File: src/rtl/wokwi_pkg.sv
`default_nettype none
// ============================================================================
// Module      : wokwi_pkg
// Description : Shared mode encodings, ui_in field positions and LFSR
//               defaults for the 8-bit pattern generator.
// Revision    : 1.0 - initial release
// ============================================================================
package wokwi_pkg;

    typedef enum logic [1:0] {
        MODE_LOAD = 2'b00,
        MODE_UP   = 2'b01,
        MODE_DOWN = 2'b10,
        MODE_LFSR = 2'b11
    } mode_e;

    localparam int EN_BIT   = 0;
    localparam int MODE_LSB = 1;
    localparam int MODE_MSB = 2;
    localparam int DATA_LSB = 3;
    localparam int DATA_MSB = 7;

    localparam logic [7:0] RESET_VALUE_DEFAULT = 8'h00;
    localparam logic [7:0] LFSR_TAPS_DEFAULT   = 8'hB8;
    localparam logic [7:0] LFSR_SEED_DEFAULT   = 8'h01;

endpackage
`default_nettype wire

File: src/rtl/wokwi_lfsr_step.sv
`default_nettype none
// ============================================================================
// Module      : wokwi_lfsr_step
// Description : One right-shift Galois LFSR step with zero-state reseed.
// Revision    : 1.0 - initial release
// ============================================================================
module wokwi_lfsr_step
    import wokwi_pkg::*;
#(
    parameter logic [7:0] LFSR_TAPS = LFSR_TAPS_DEFAULT,
    parameter logic [7:0] LFSR_SEED = LFSR_SEED_DEFAULT
) (
    input  logic [7:0] i_state,
    output logic [7:0] o_next
);

    // All-zero is a lock-up state for a Galois LFSR, so escape it via the seed
    always_comb begin
        o_next = (i_state >> 1) ^ (i_state[0] ? LFSR_TAPS : 8'h00);
        if (i_state == 8'h00) begin
            o_next = LFSR_SEED;
        end
    end

endmodule
`default_nettype wire

File: src/rtl/wokwi_395055359324730369.sv
`default_nettype none
// ============================================================================
// Module      : wokwi_395055359324730369
// Description : 8-bit programmable pattern generator (load/up/down/LFSR).
// Revision    : 1.0 - initial release
// ============================================================================
module wokwi_395055359324730369
    import wokwi_pkg::*;
#(
    parameter logic [7:0] RESET_VALUE = RESET_VALUE_DEFAULT,
    parameter logic [7:0] LFSR_TAPS   = LFSR_TAPS_DEFAULT,
    parameter logic [7:0] LFSR_SEED   = LFSR_SEED_DEFAULT
) (
    input  logic       clk,
    input  logic       rst,
    input  logic [7:0] ui_in,
    output logic [7:0] uo_out
);

    logic [7:0] r_state;
    logic [7:0] w_next;
    logic [7:0] w_lfsr_next;
    logic       w_en;
    mode_e      w_mode;
    logic [4:0] w_data;

    assign w_en   = ui_in[EN_BIT];
    assign w_mode = mode_e'(ui_in[MODE_MSB:MODE_LSB]);
    assign w_data = ui_in[DATA_MSB:DATA_LSB];

    wokwi_lfsr_step #(
        .LFSR_TAPS (LFSR_TAPS),
        .LFSR_SEED (LFSR_SEED)
    ) u_lfsr_step (
        .i_state (r_state),
        .o_next  (w_lfsr_next)
    );

    always_comb begin
        w_next = r_state;
        if (w_en) begin
            case (w_mode)
                MODE_LOAD: w_next = {3'b000, w_data};
                MODE_UP:   w_next = r_state + 8'd1;
                MODE_DOWN: w_next = r_state - 8'd1;
                MODE_LFSR: w_next = w_lfsr_next;
                default:   w_next = r_state;
            endcase
        end
    end

    always_ff @(posedge clk or posedge rst) begin
        if (rst) begin
            r_state <= RESET_VALUE;
        end else begin
            r_state <= w_next;
        end
    end

    assign uo_out = r_state;

endmodule
`default_nettype wire

File: config.mk
export PLATFORM = ihp-sg13g2
export DESIGN_NAME = wokwi_395055359324730369
export DESIGN_NICKNAME = d
export VERILOG_FILES = /design/src/rtl/wokwi_pkg.sv /design/src/rtl/wokwi_lfsr_step.sv /design/src/rtl/wokwi_395055359324730369.sv
export SDC_FILE = /design/constraint.sdc
export NUM_CORES = 1
export LEC_CHECK = 0
export BUFFER_PORTS_ARGS = -buffer_cell sg13g2_buf_4
export CAP_MARGIN = 10
export CORE_AREA = 18 18 81 84
export DETAILED_ROUTE_END_ITERATION = 12
export DIE_AREA = 0 0 99 102
export SLEW_MARGIN = 5
export SYNTH_ARGS = -nofsm -noshare
export SYNTH_HDL_FRONTEND = slang
export SYNTH_SLANG_ARGS = --single-unit
File: constraint.sdc
create_clock -name clk -period 1.9 [get_ports clk]
set_input_delay 0.38 -clock clk [delete_from_list [all_inputs] [get_ports clk]]
set_output_delay 0.38 -clock clk [all_outputs]
set_load 0.01 [all_outputs]
-- Yosys cells after proc, flatten, opt, wreduce, memory -nomap -nowiden
Index checks and enable logic that the tools add are counted.
- bits in registers: 8
- input port bits: 10
- logic and storage cells: 12
- $add $sub $neg: 2
- equal/unequal tests: 3
- mux-type cells: 3
- bitwise logic cells: 1
- reductions and logical operators: 2
- operator list (kind ; number):
    $pmux W8 S4 ; 1
    $mux W8 ; 2
    $add A8 B1 Y8 const B ; 1
    $logic_not A8 Y1 ; 1
    $sub A8 B1 Y8 const B ; 1
    $xor A7 B8 Y8 ; 1
    $eq A2 B2 Y1 const B ; 2
    $eq A2 B1 Y1 const B ; 1
    $logic_not A2 Y1 ; 1

-- Logic depth before layout (Yosys ltp)
Gate-level depths: netlist of run 1.
- depth after elaboration: 4
- depth in mapped cells: 6
- depth with buffers taken out: 4

-- Modules after synthesis
Synthesis of run 1 repeated with hierarchy kept, for this count alone.
- cell total of the unflattened synthesis: 116
- area total of the unflattened synthesis: 1551.0 um^2
- by module, submodules not included (module ; instances ; cells an instance ; area each (um^2) ; sequential area each (um^2)):
    wokwi_395055359324730369 ; 1 ; 106 ; 1434.9 ; 391.9
    wokwi_lfsr_step ; 1 ; 10 ; 116.1 ; 0.0

-- Worst setup path after synthesis of run 1
OpenSTA, ideal clock, no wires.
- path kind: input to register
- start point: input port ui_in[0]
- end point: register r_state[3] (netlist: uo_out[3])
- library setup time: 0.119 ns
- arrival time: 0.890 ns
- setup slack: 0.891 ns
- stages on the path: 6
- buffers on the path: 2
- path through: buf_8 > inv_1 > buf_2 > a221oi_1 > nand3_1 > a21o_1
- RTL lines (what ; line ; RTL):
    start: declaration ; wokwi_395055359324730369.sv:16 ; input logic [7:0] ui_in,
    end signal: assignment ; wokwi_395055359324730369.sv:56 ; r_state <= w_next;
    end: declaration ; wokwi_395055359324730369.sv:20 ; logic [7:0] r_state;

-- Worst setup path after layout of run 1
- start point: register r_state[0] (netlist: uo_out[0])
- end point: register r_state[0] (netlist: uo_out[0])
- cells in the longest elaborated chain, start to end: 3
- elaborated cells on any way between the ends: 5
- classes of those cells: add/sub: 2; mux: 2; reduce/logical: 1
- RTL lines (what ; line ; RTL):
    branches (longest 2 deep; another with $sub A8 B1 Y8) ; -- ;
    $pmux W8 S4 * ; wokwi_395055359324730369.sv:42 ; case (w_mode)
Every way passes the cells marked *.
A chain may end at the register's enable or synchronous reset.

==> qor.txt, run 1 <==
CP Launch Type = register
Yosys Warn Count = 1
cts repair resizes = 0
Largest register FFs = 8
largest net degree at the start of global routing = 9
CP endpoint kind = register
Via density = 7.01
Avg Cell Area, Syn = 13.6 um^2
synthesized net count = 123
outcome = completed
TritonCTS buffer count = 3
final instance area = 1750 um^2
row cnt = 17
initial drt markers = 126
die area = 10,100 um^2
Worst IR Drop VDD = 1.95 mV
clock tree buffer depth = 2
Power Density = 443 nW/um^2
Cells after DPL = 133
measured slew at the worst slew-check pin = 0.255 ns
Worst-Skew Late Latency = 0.15 ns
worst clock skew = 0.00619 ns
CTS root buf = buf_2
setup ws final = 0.703 ns
arrival time at the worst endpoint = 1.22 ns
Post-DP HPWL = 2670 um
Internal Power = 502 uW
CTS clk-pin slew, worst paths = 0.04 ns
most used cell, CP = buf_1
routed len/inst = 24.6 um
Switching Power = 271 uW
kind of critical path = register to register
grt ovf = 0
die width = 99 um
final antenna-violating net count = 0
clock sinks = 8
final setup fails = 0
I/O pin cnt = 18
Max FO, Critical Path = 6
max-fanout violation count = 0
Mapped Area = 1530 um^2
LEAKAGE = 146 nW
# Post-CTS Setup Buffers = 0
worst-path cell chain = buf_1 > buf_1 > inv_1 > nand4_1 > a221oi_1 > mux2_1
slew margin rel. = 89.8%
layout cell share with drive strength beyond 1 = 17.6%
htree depth = 1
Synth cell types = 29
Post-Route Setup TNS = 0 ns
Filler Cell Count = 269
initial antenna violation count = 0
final WL = 3350 um
cts-stage hold buffer count = 0
CTS tree = built
Max Slew Vio Count = 0
Max Fclk = 0.835 GHz
initial core utilization = 38.3%
Global Route Usage Sum = 4.92%
worst path required time = 1.93 ns
n_taps = 0
Worst path max stage delay = 0.23 ns
first-pass GRT wire length = 5700 um
Clock power frac = 8.3%
port bufs = 17
Residual DRC = 0
Flop pwr share = 48.7%
GPL Wtd Cong = 0.516
Pre-antenna DRT Iters = 4
#FFs+latches synth = 8
core region area = 4010 um^2
Place WS = 0.594 ns
Nets = 148
Cell Count, Final, Fillers Out = 136
via count = 954
RSZ-0062 raised after global routing = false
min-delay worst type = register to register
register area share after synthesis = 25.5%
Syn Inst Count = 113
Critical Path Slowest Stage Cell = dfrbpq_1
Sw Ratio = 35.1%
diode count = 0
Cell Area, Placed = 1720 um^2
number of global-route vias before repair = 935
fin crit share = 63.0%
area added between synthesis and finish = 13.9%
WHS = 0.414 ns
Comb pwr share = 43.0%
Max Cap Viol = 0
Chip Height = 102 um
Final min period = 1.20 ns
final hold viol count = 0
## path summary, 6_finish.rpt
kind                            slack (ns)  cells after the start                    end                   from
worst max register to register        0.70                      6  uo_out[0]$_DFFE_PP0P_  uo_out[0]$_DFFE_PP0P_
worst min register to register        0.41                      2  uo_out[2]$_DFFE_PP0P_  uo_out[2]$_DFFE_PP0P_
worst max-delay path                  0.70                      6  uo_out[0]$_DFFE_PP0P_  uo_out[0]$_DFFE_PP0P_
worst min-delay path                  0.41                      2  uo_out[2]$_DFFE_PP0P_  uo_out[2]$_DFFE_PP0P_
max in group asynchronous             1.26                      2  uo_out[1]$_DFFE_PP0P_                    rst
min in group asynchronous             0.61                      2  uo_out[5]$_DFFE_PP0P_                    rst
## area by class of cell
type,instances,area (um^2),area share [%]
Sequential cell,8,392,22.4
Clock buffer,3,27.2,1.56
Timing Repair Buffer,27,319,18.3
Inverter,9,49.0,2.80
Multi-Input combinational cell,89,962,55.0
## cells in the mapped netlist
library cell,n,area share [%]
nand4_1,9,6.4
nand2b_1,5,3.0
inv_1,9,3.2
nor2_1,6,2.8
and2_1,2,1.2
or3_1,1,0.83
buf_2,1,0.59
nor3_1,2,1.2
nor4_2,1,1.4
xor2_1,3,2.8
nand2_1,6,2.8
nor4_1,1,0.71
a21o_1,5,4.1
a22oi_1,7,4.9
nor2b_2,2,1.7
nand3b_1,1,0.83
or4_1,1,0.95
dfrbpq_1,8,26
mux2_1,4,4.7
buf_8,4,6.1
a21oi_1,6,3.5
a221oi_1,4,3.8
nor2b_1,2,1.2
and3_1,2,1.7
and4_1,1,0.95
buf_4,2,1.9
nand3_1,11,6.5
nor3_2,1,1.1
o21ai_1,6,3.5
## per-stage QoR
stage	total power, mW	util (%)
CTS	0.779	43.6
finish	0.774	43.6
detailed placement	0.714	42.9
floorplan	0.587	-
global route	0.827	43.6
global placement	0.713	42.9
## worst max-delay path: cells and delay by family, from the launching register on
family,cells,cell delay [ns]
AOI/OAI and AO/OA,1,0.17
buffers and inverters,3,0.42
DFF,1,0.23
muxes,1,0.13
and+or+nand+nor,1,0.13
## cells in the final DEF, fill, tap and decap left out, drive strengths merged, types with 5 or more instances in the layout
cell type  count
nor2           6
nand3         11
dfrbpq         8
a21o           5
nand2b         5
o21ai          6
inv            9
buf           30
a22oi          7
nand4          9
a21oi          6
nand2          6
## logic make-up after synthesis
family	after synthesis	synth area share, %
buf+inv	16	11.8
flops	8	25.5
compound gates	28	20.0
mux	4	4.73
simple gates	54	35.1
xor+xnor	3	2.84
## power groups by stage
stage,Sequential [mW],Combinational [mW],Clock (mW)
2_1_floorplan,0.375,0.211,0
3_3_place_gp,0.381,0.332,0
3_5_place_dp,0.381,0.333,0
4_1_cts,0.378,0.334,0.0668
5_1_grt,0.387,0.366,0.0732
6_report,0.377,0.333,0.0645
## per-layer routing
metal	vias to the layer above	global-route usage [%]	wire length, um
Metal1	473	-	-
Metal2	437	13.2	1660
Metal3	44	7.13	1420
Metal4	0	0	266
Metal5	-	0	0
Power figures use the tool's default switching activity.
==> inputs of run 2 (changes only) <==
==> constraint.sdc (replaced) <==
create_clock -name clk -period 1.1 [get_ports clk]
set_input_delay 0.22 -clock clk [delete_from_list [all_inputs] [get_ports clk]]
set_output_delay 0.22 -clock clk [all_outputs]
set_load 0.01 [all_outputs]
==> run 2 against run 1 <==
Count of clock-buffer cells in the layout did not move. Combinational power increased by 95%. Worst setup slack got worse by 0.65 ns. Clock power up 84%. Register-to-register slack lost 0.65 ns. Critical path depth is 2 lower. Largest cell class unchanged. Largest power group is now combinational cells.
==> qor.txt, run 2 (synthesis results as in run 1) <==
Pre-antenna DRT Iters = 4
worst clock skew = 0.00356 ns
CP endpoint kind = register
RSZ-0062 raised after global routing = false
Post-DP HPWL = 2850 um
port bufs = 17
core region area = 4010 um^2
outcome = completed
diode count = 0
largest net degree at the start of global routing = 9
LEAKAGE = 143 nW
kind of critical path = register to register
die width = 99 um
Filler Cell Count = 262
layout cell share with drive strength beyond 1 = 20.0%
min-delay worst type = primary input to register
Largest register FFs = 8
Max Cap Viol = 0
clock sinks = 8
routed len/inst = 25.0 um
I/O pin cnt = 18
most frequent cells in the layout = buf_4 (17), buf_1 (16), nand3_1 (11)
Worst IR Drop VDD = 2.84 mV
Nets = 157
max-fanout violation count = 0
htree depth = 1
initial antenna violation count = 0
cts-stage hold buffer count = 0
leading cell type in the layout, fill and taps excluded = buf_4
clock tree buffer depth = 2
Place WS = 0.0530 ns
TritonCTS buffer count = 3
Max FO, Critical Path = 7
CP Launch Type = register
fin crit share = 95.4%
arrival time at the worst endpoint = 1.09 ns
Final min period = 1.05 ns
Via density = 6.92
GPL Wtd Cong = 0.520
area added between synthesis and finish = 19.7%
CTS root buf = buf_2
via count = 1,003
initial drt markers = 175
Max Fclk = 0.952 GHz
number of global-route vias before repair = 919
fin util = 45.8%
Chip Height = 102 um
CTS tree = built
final WL = 3630 um
grt ovf = 0
n_taps = 0
first-pass GRT wire length = 5970 um
Max Slew Vio Count = 0
slew margin rel. = 89.4%
final antenna-violating net count = 0
Global Route Usage Sum = 5.39%
Post-Route Setup TNS = 0 ns
setup ws final = 0.0501 ns
worst path required time = 1.14 ns
measured slew at the worst slew-check pin = 0.267 ns
Power Density = 769 nW/um^2
Worst-Skew Late Latency = 0.15 ns
CTS clk-pin slew, worst paths = 0.05 ns
initial core utilization = 38.3%
Residual DRC = 0
row cnt = 17
die area = 10,100 um^2
final setup fails = 0
final hold viol count = 0
## run 2: cell count changes in the layout (fill, tap and decap cells not counted)
cell      before  now
buf_1         10   16
buf_2          3    5
dfrbpq_1       8    6
dfrbpq_2       0    2
buf_8          0    1
## run 2: final timing paths
path	startpoint	endpoint	slack (ns)	depth (start not counted)
hold reg to reg	uo_out[2]$_DFFE_PP0P_	uo_out[2]$_DFFE_PP0P_	0.41	2
max in group asynchronous	rst	uo_out[1]$_DFFE_PP0P_	0.62	2
hold / removal	ui_in[0]	uo_out[4]$_DFFE_PP0P_	0.32	3
min in group asynchronous	rst	uo_out[3]$_DFFE_PP0P_	0.46	2
setup reg to reg	uo_out[4]$_DFFE_PP0P_	uo_out[0]$_DFFE_PP0P_	0.05	4
setup / recovery	uo_out[4]$_DFFE_PP0P_	uo_out[0]$_DFFE_PP0P_	0.05	4
## run 2: layer usage
metal,part of all wire (%),vias up,GRT usage [%],wire [um]
Metal1,-,493,-,-
Metal2,50,465,14.4,1810
Metal3,44,45,7.69,1590
Metal4,6.2,0,0.141,226
Metal5,0,-,0,0
## run 2: per-stage QoR
step           instances  hold WS (ns)  power [mW]  instance area (um^2)
5_1_grt              145         0.317        1.52                  1840
2_1_floorplan        113         0.373        1.01                  1530
3_5_place_dp         140         0.401        1.28                  1790
3_3_place_gp         140         0.400        1.27                  1790
6_report             145         0.318        1.41                  1840
4_1_cts              143         0.310        1.40                  1820
## run 2: worst max-delay path, cell delays in order (launching register included)
cell and delay, ns:
dfrbpq_2 0.24, nor4_2 0.20, nand4_1 0.17, a221oi_1 0.19, mux2_1 0.13
## run 2: report_power, final
group          switching (mW)  internal, mW
combinational           0.316         0.333
sequential              0.111         0.534
clock                  0.0654        0.0540
total                   0.492         0.921
## run 2: timing repair
| item | 4_1_cts | 5_1_grt |
|---|---|---|
| setup buffers | 0 | 2 |
| endpoints found under the setup margin | 0 | 1 |
| resized for setup | 0 | 2 |
## run 2: final cells by class
type	instances	area, um^2	area share, %
Multi-Input combinational cell	89	962	52.3
Timing Repair Buffer	36	405	22.0
Sequential cell	8	396	21.5
Inverter	9	49.0	2.67
Clock buffer	3	27.2	1.48
==> inputs of run 3 (changes only) <==
==> constraint.sdc (replaced) <==
create_clock -name clk -period 1.1 [get_ports clk]
set_input_delay 0.055 -clock clk [delete_from_list [all_inputs] [get_ports clk]]
set_output_delay 0.055 -clock clk [all_outputs]
set_load 0.01 [all_outputs]
==> run 3 against run 2 <==
Final cell count up 1.4%. Worst hold slack worse by 0.18 ns. Count of clock-buffer cells in the layout unchanged. Die area stayed put. Via count up 1.3%. Critical path depth increased by 1. Register-to-register slack improved by 0.04 ns. Non-clock buffer count increased by 2. First-iteration DRC count shrank 50%. Core utilization is 0.50 points higher. Design area up 1.1%. Fmax is 4.0% higher. Critical path type unchanged. Highest routed layer unchanged.
==> qor.txt, run 3 (synthesis results as in run 1) <==
final antenna-violating net count = 0
htree depth = 1
Via density = 6.91
max-fanout violation count = 0
worst clock skew = 0.00101 ns
cts-stage hold buffer count = 0
Power Density = 758 nW/um^2
launch point of the worst reg-to-reg path = uo_out[1]$_DFFE_PP0P_
row cnt = 17
CP endpoint kind = register
final WL = 3690 um
Pwr Total = 1.41 mW
slew margin rel. = 90.1%
fin util = 46.3%
Max FO, Critical Path = 7
most frequent cells in the layout = buf_4 (18), buf_1 (17), nand3_1 (11)
LEAKAGE = 142 nW
flop-to-flop setup slack = 0.09 ns
setup ws final = 0.0905 ns
grt ovf = 0
GPL Wtd Cong = 0.519
initial core utilization = 38.3%
grt Metal2 use = 14.3%
initial drt markers = 87
first-pass GRT wire length = 6050 um
CTS clk-pin slew, worst paths = 0.05 ns
Max Fclk = 0.991 GHz
measured slew at the worst slew-check pin = 0.249 ns
Largest register FFs = 8
Worst-Skew Late Latency = 0.16 ns
largest net degree at the start of global routing = 9
final hold viol count = 0
Post-DP HPWL = 2840 um
fin crit share = 91.8%
Critical R2R Capture = uo_out[6]$_DFFE_PP0P_
worst path required time = 1.14 ns
hold depth = 3
I/O pin cnt = 18
kind of critical path = register to register
TritonCTS buffer count = 3
Global Route Usage Sum = 5.42%
CP Launch Type = register
arrival time at the worst endpoint = 1.05 ns
routed len/inst = 25.1 um
die width = 99 um
Metal4 GRT Util = 0.141%
Worst IR Drop VDD = 5.34 mV
diode count = 0
R2R depth = 5
Chip Height = 102 um
core region area = 4010 um^2
via count = 1,016
initial antenna violation count = 0
number of global-route vias before repair = 981
clock tree buffer depth = 2
outcome = completed
Filler Cell Count = 256
min-delay worst type = primary input to register
CTS tree = built
final setup fails = 0
Nets = 159
leading cell type in the layout, fill and taps excluded = buf_4
CTS root buf = buf_2
port bufs = 17
layout cell share with drive strength beyond 1 = 19.7%
clock sinks = 8
min-delay src = ui_in[0]
Max Cap Viol = 0
Metal3 Usage GRT = 7.88%
Final min period = 1.01 ns
Worst Hold End = uo_out[4]$_DFFE_PP0P_
Pre-antenna DRT Iters = 4
Residual DRC = 0
Place WS = 0.103 ns
Post-Route Setup TNS = 0 ns
Most Used Layer, Global Route = Metal2
WHS = 0.141 ns
die area = 10,100 um^2
n_taps = 0
Max Slew Vio Count = 0
area added between synthesis and finish = 21.0%
-- run 3: cell types whose count changed in the layout (fill, tap and decap cells not counted), sizes merged --
cell	before	now
buf	39	41
-- run 3: worst max-delay path: stages, from the launching register on --
cell      delay, ns
dfrbpq_1       0.26
nor3_2         0.21
buf_1          0.13
a22oi_1        0.07
or4_1          0.19
nand3_1        0.04
-- run 3: worst max-delay path by stage --
stage / depth (start not counted) / slack, ns / startpoint / to
3_5_place_dp: 4 / 0.10 / uo_out[1]$_DFFE_PP0P_ / uo_out[7]$_DFFE_PP0P_
6_report: 5 / 0.09 / uo_out[1]$_DFFE_PP0P_ / uo_out[6]$_DFFE_PP0P_
2_1_floorplan: 4 / 0.18 / uo_out[6]$_DFFE_PP0P_ / uo_out[0]$_DFFE_PP0P_
4_1_cts: 4 / 0.09 / uo_out[1]$_DFFE_PP0P_ / uo_out[7]$_DFFE_PP0P_
3_3_place_gp: 5 / 0.11 / uo_out[0]$_DFFE_PP0P_ / uo_out[3]$_DFFE_PP0P_
5_1_grt: 4 / -0.01 / uo_out[5]$_DFFE_PP0P_ / uo_out[0]$_DFFE_PP0P_
-- run 3: metrics by stage --
| stage | cell area (um^2) | instances |
|---|---|---|
| 5_1_grt | 1860 | 147 |
| 3_3_place_gp | 1780 | 137 |
| 6_report | 1860 | 147 |
| 2_1_floorplan | 1530 | 113 |
| 4_1_cts | 1810 | 140 |
| 3_5_place_dp | 1780 | 137 |
-- run 3: routing by layer --
metal,share of wire [%],up-vias,routed length [um]
Metal1,-,499,-
Metal2,48,455,1760
Metal3,43,62,1580
Metal4,9.5,0,351
Metal5,0,-,0
-- run 3: layout make-up --
class | count | area, um^2 | share of cell area [%]
timing repair buffer | 38 | 426 | 22.9
inverter | 9 | 49.0 | 2.64
sequential | 8 | 394 | 21.2
multi-input combinational | 89 | 962 | 51.8
clock buffer | 3 | 27.2 | 1.46
-- run 3: power breakdown --
| part | switching, mW | total, mW | internal (mW) |
|---|---|---|---|
| registers | 0.114 | 0.645 | 0.531 |
| logic | 0.311 | 0.644 | 0.334 |
| clock network | 0.0655 | 0.120 | 0.0540 |
-- run 3: repair_timing --
action / in CTS / in global routing
hold endpoints to repair: 0 / 0
setup buffers: 0 / 7
endpoints found under the setup margin: 0 / 2
resized for setup: 0 / 1
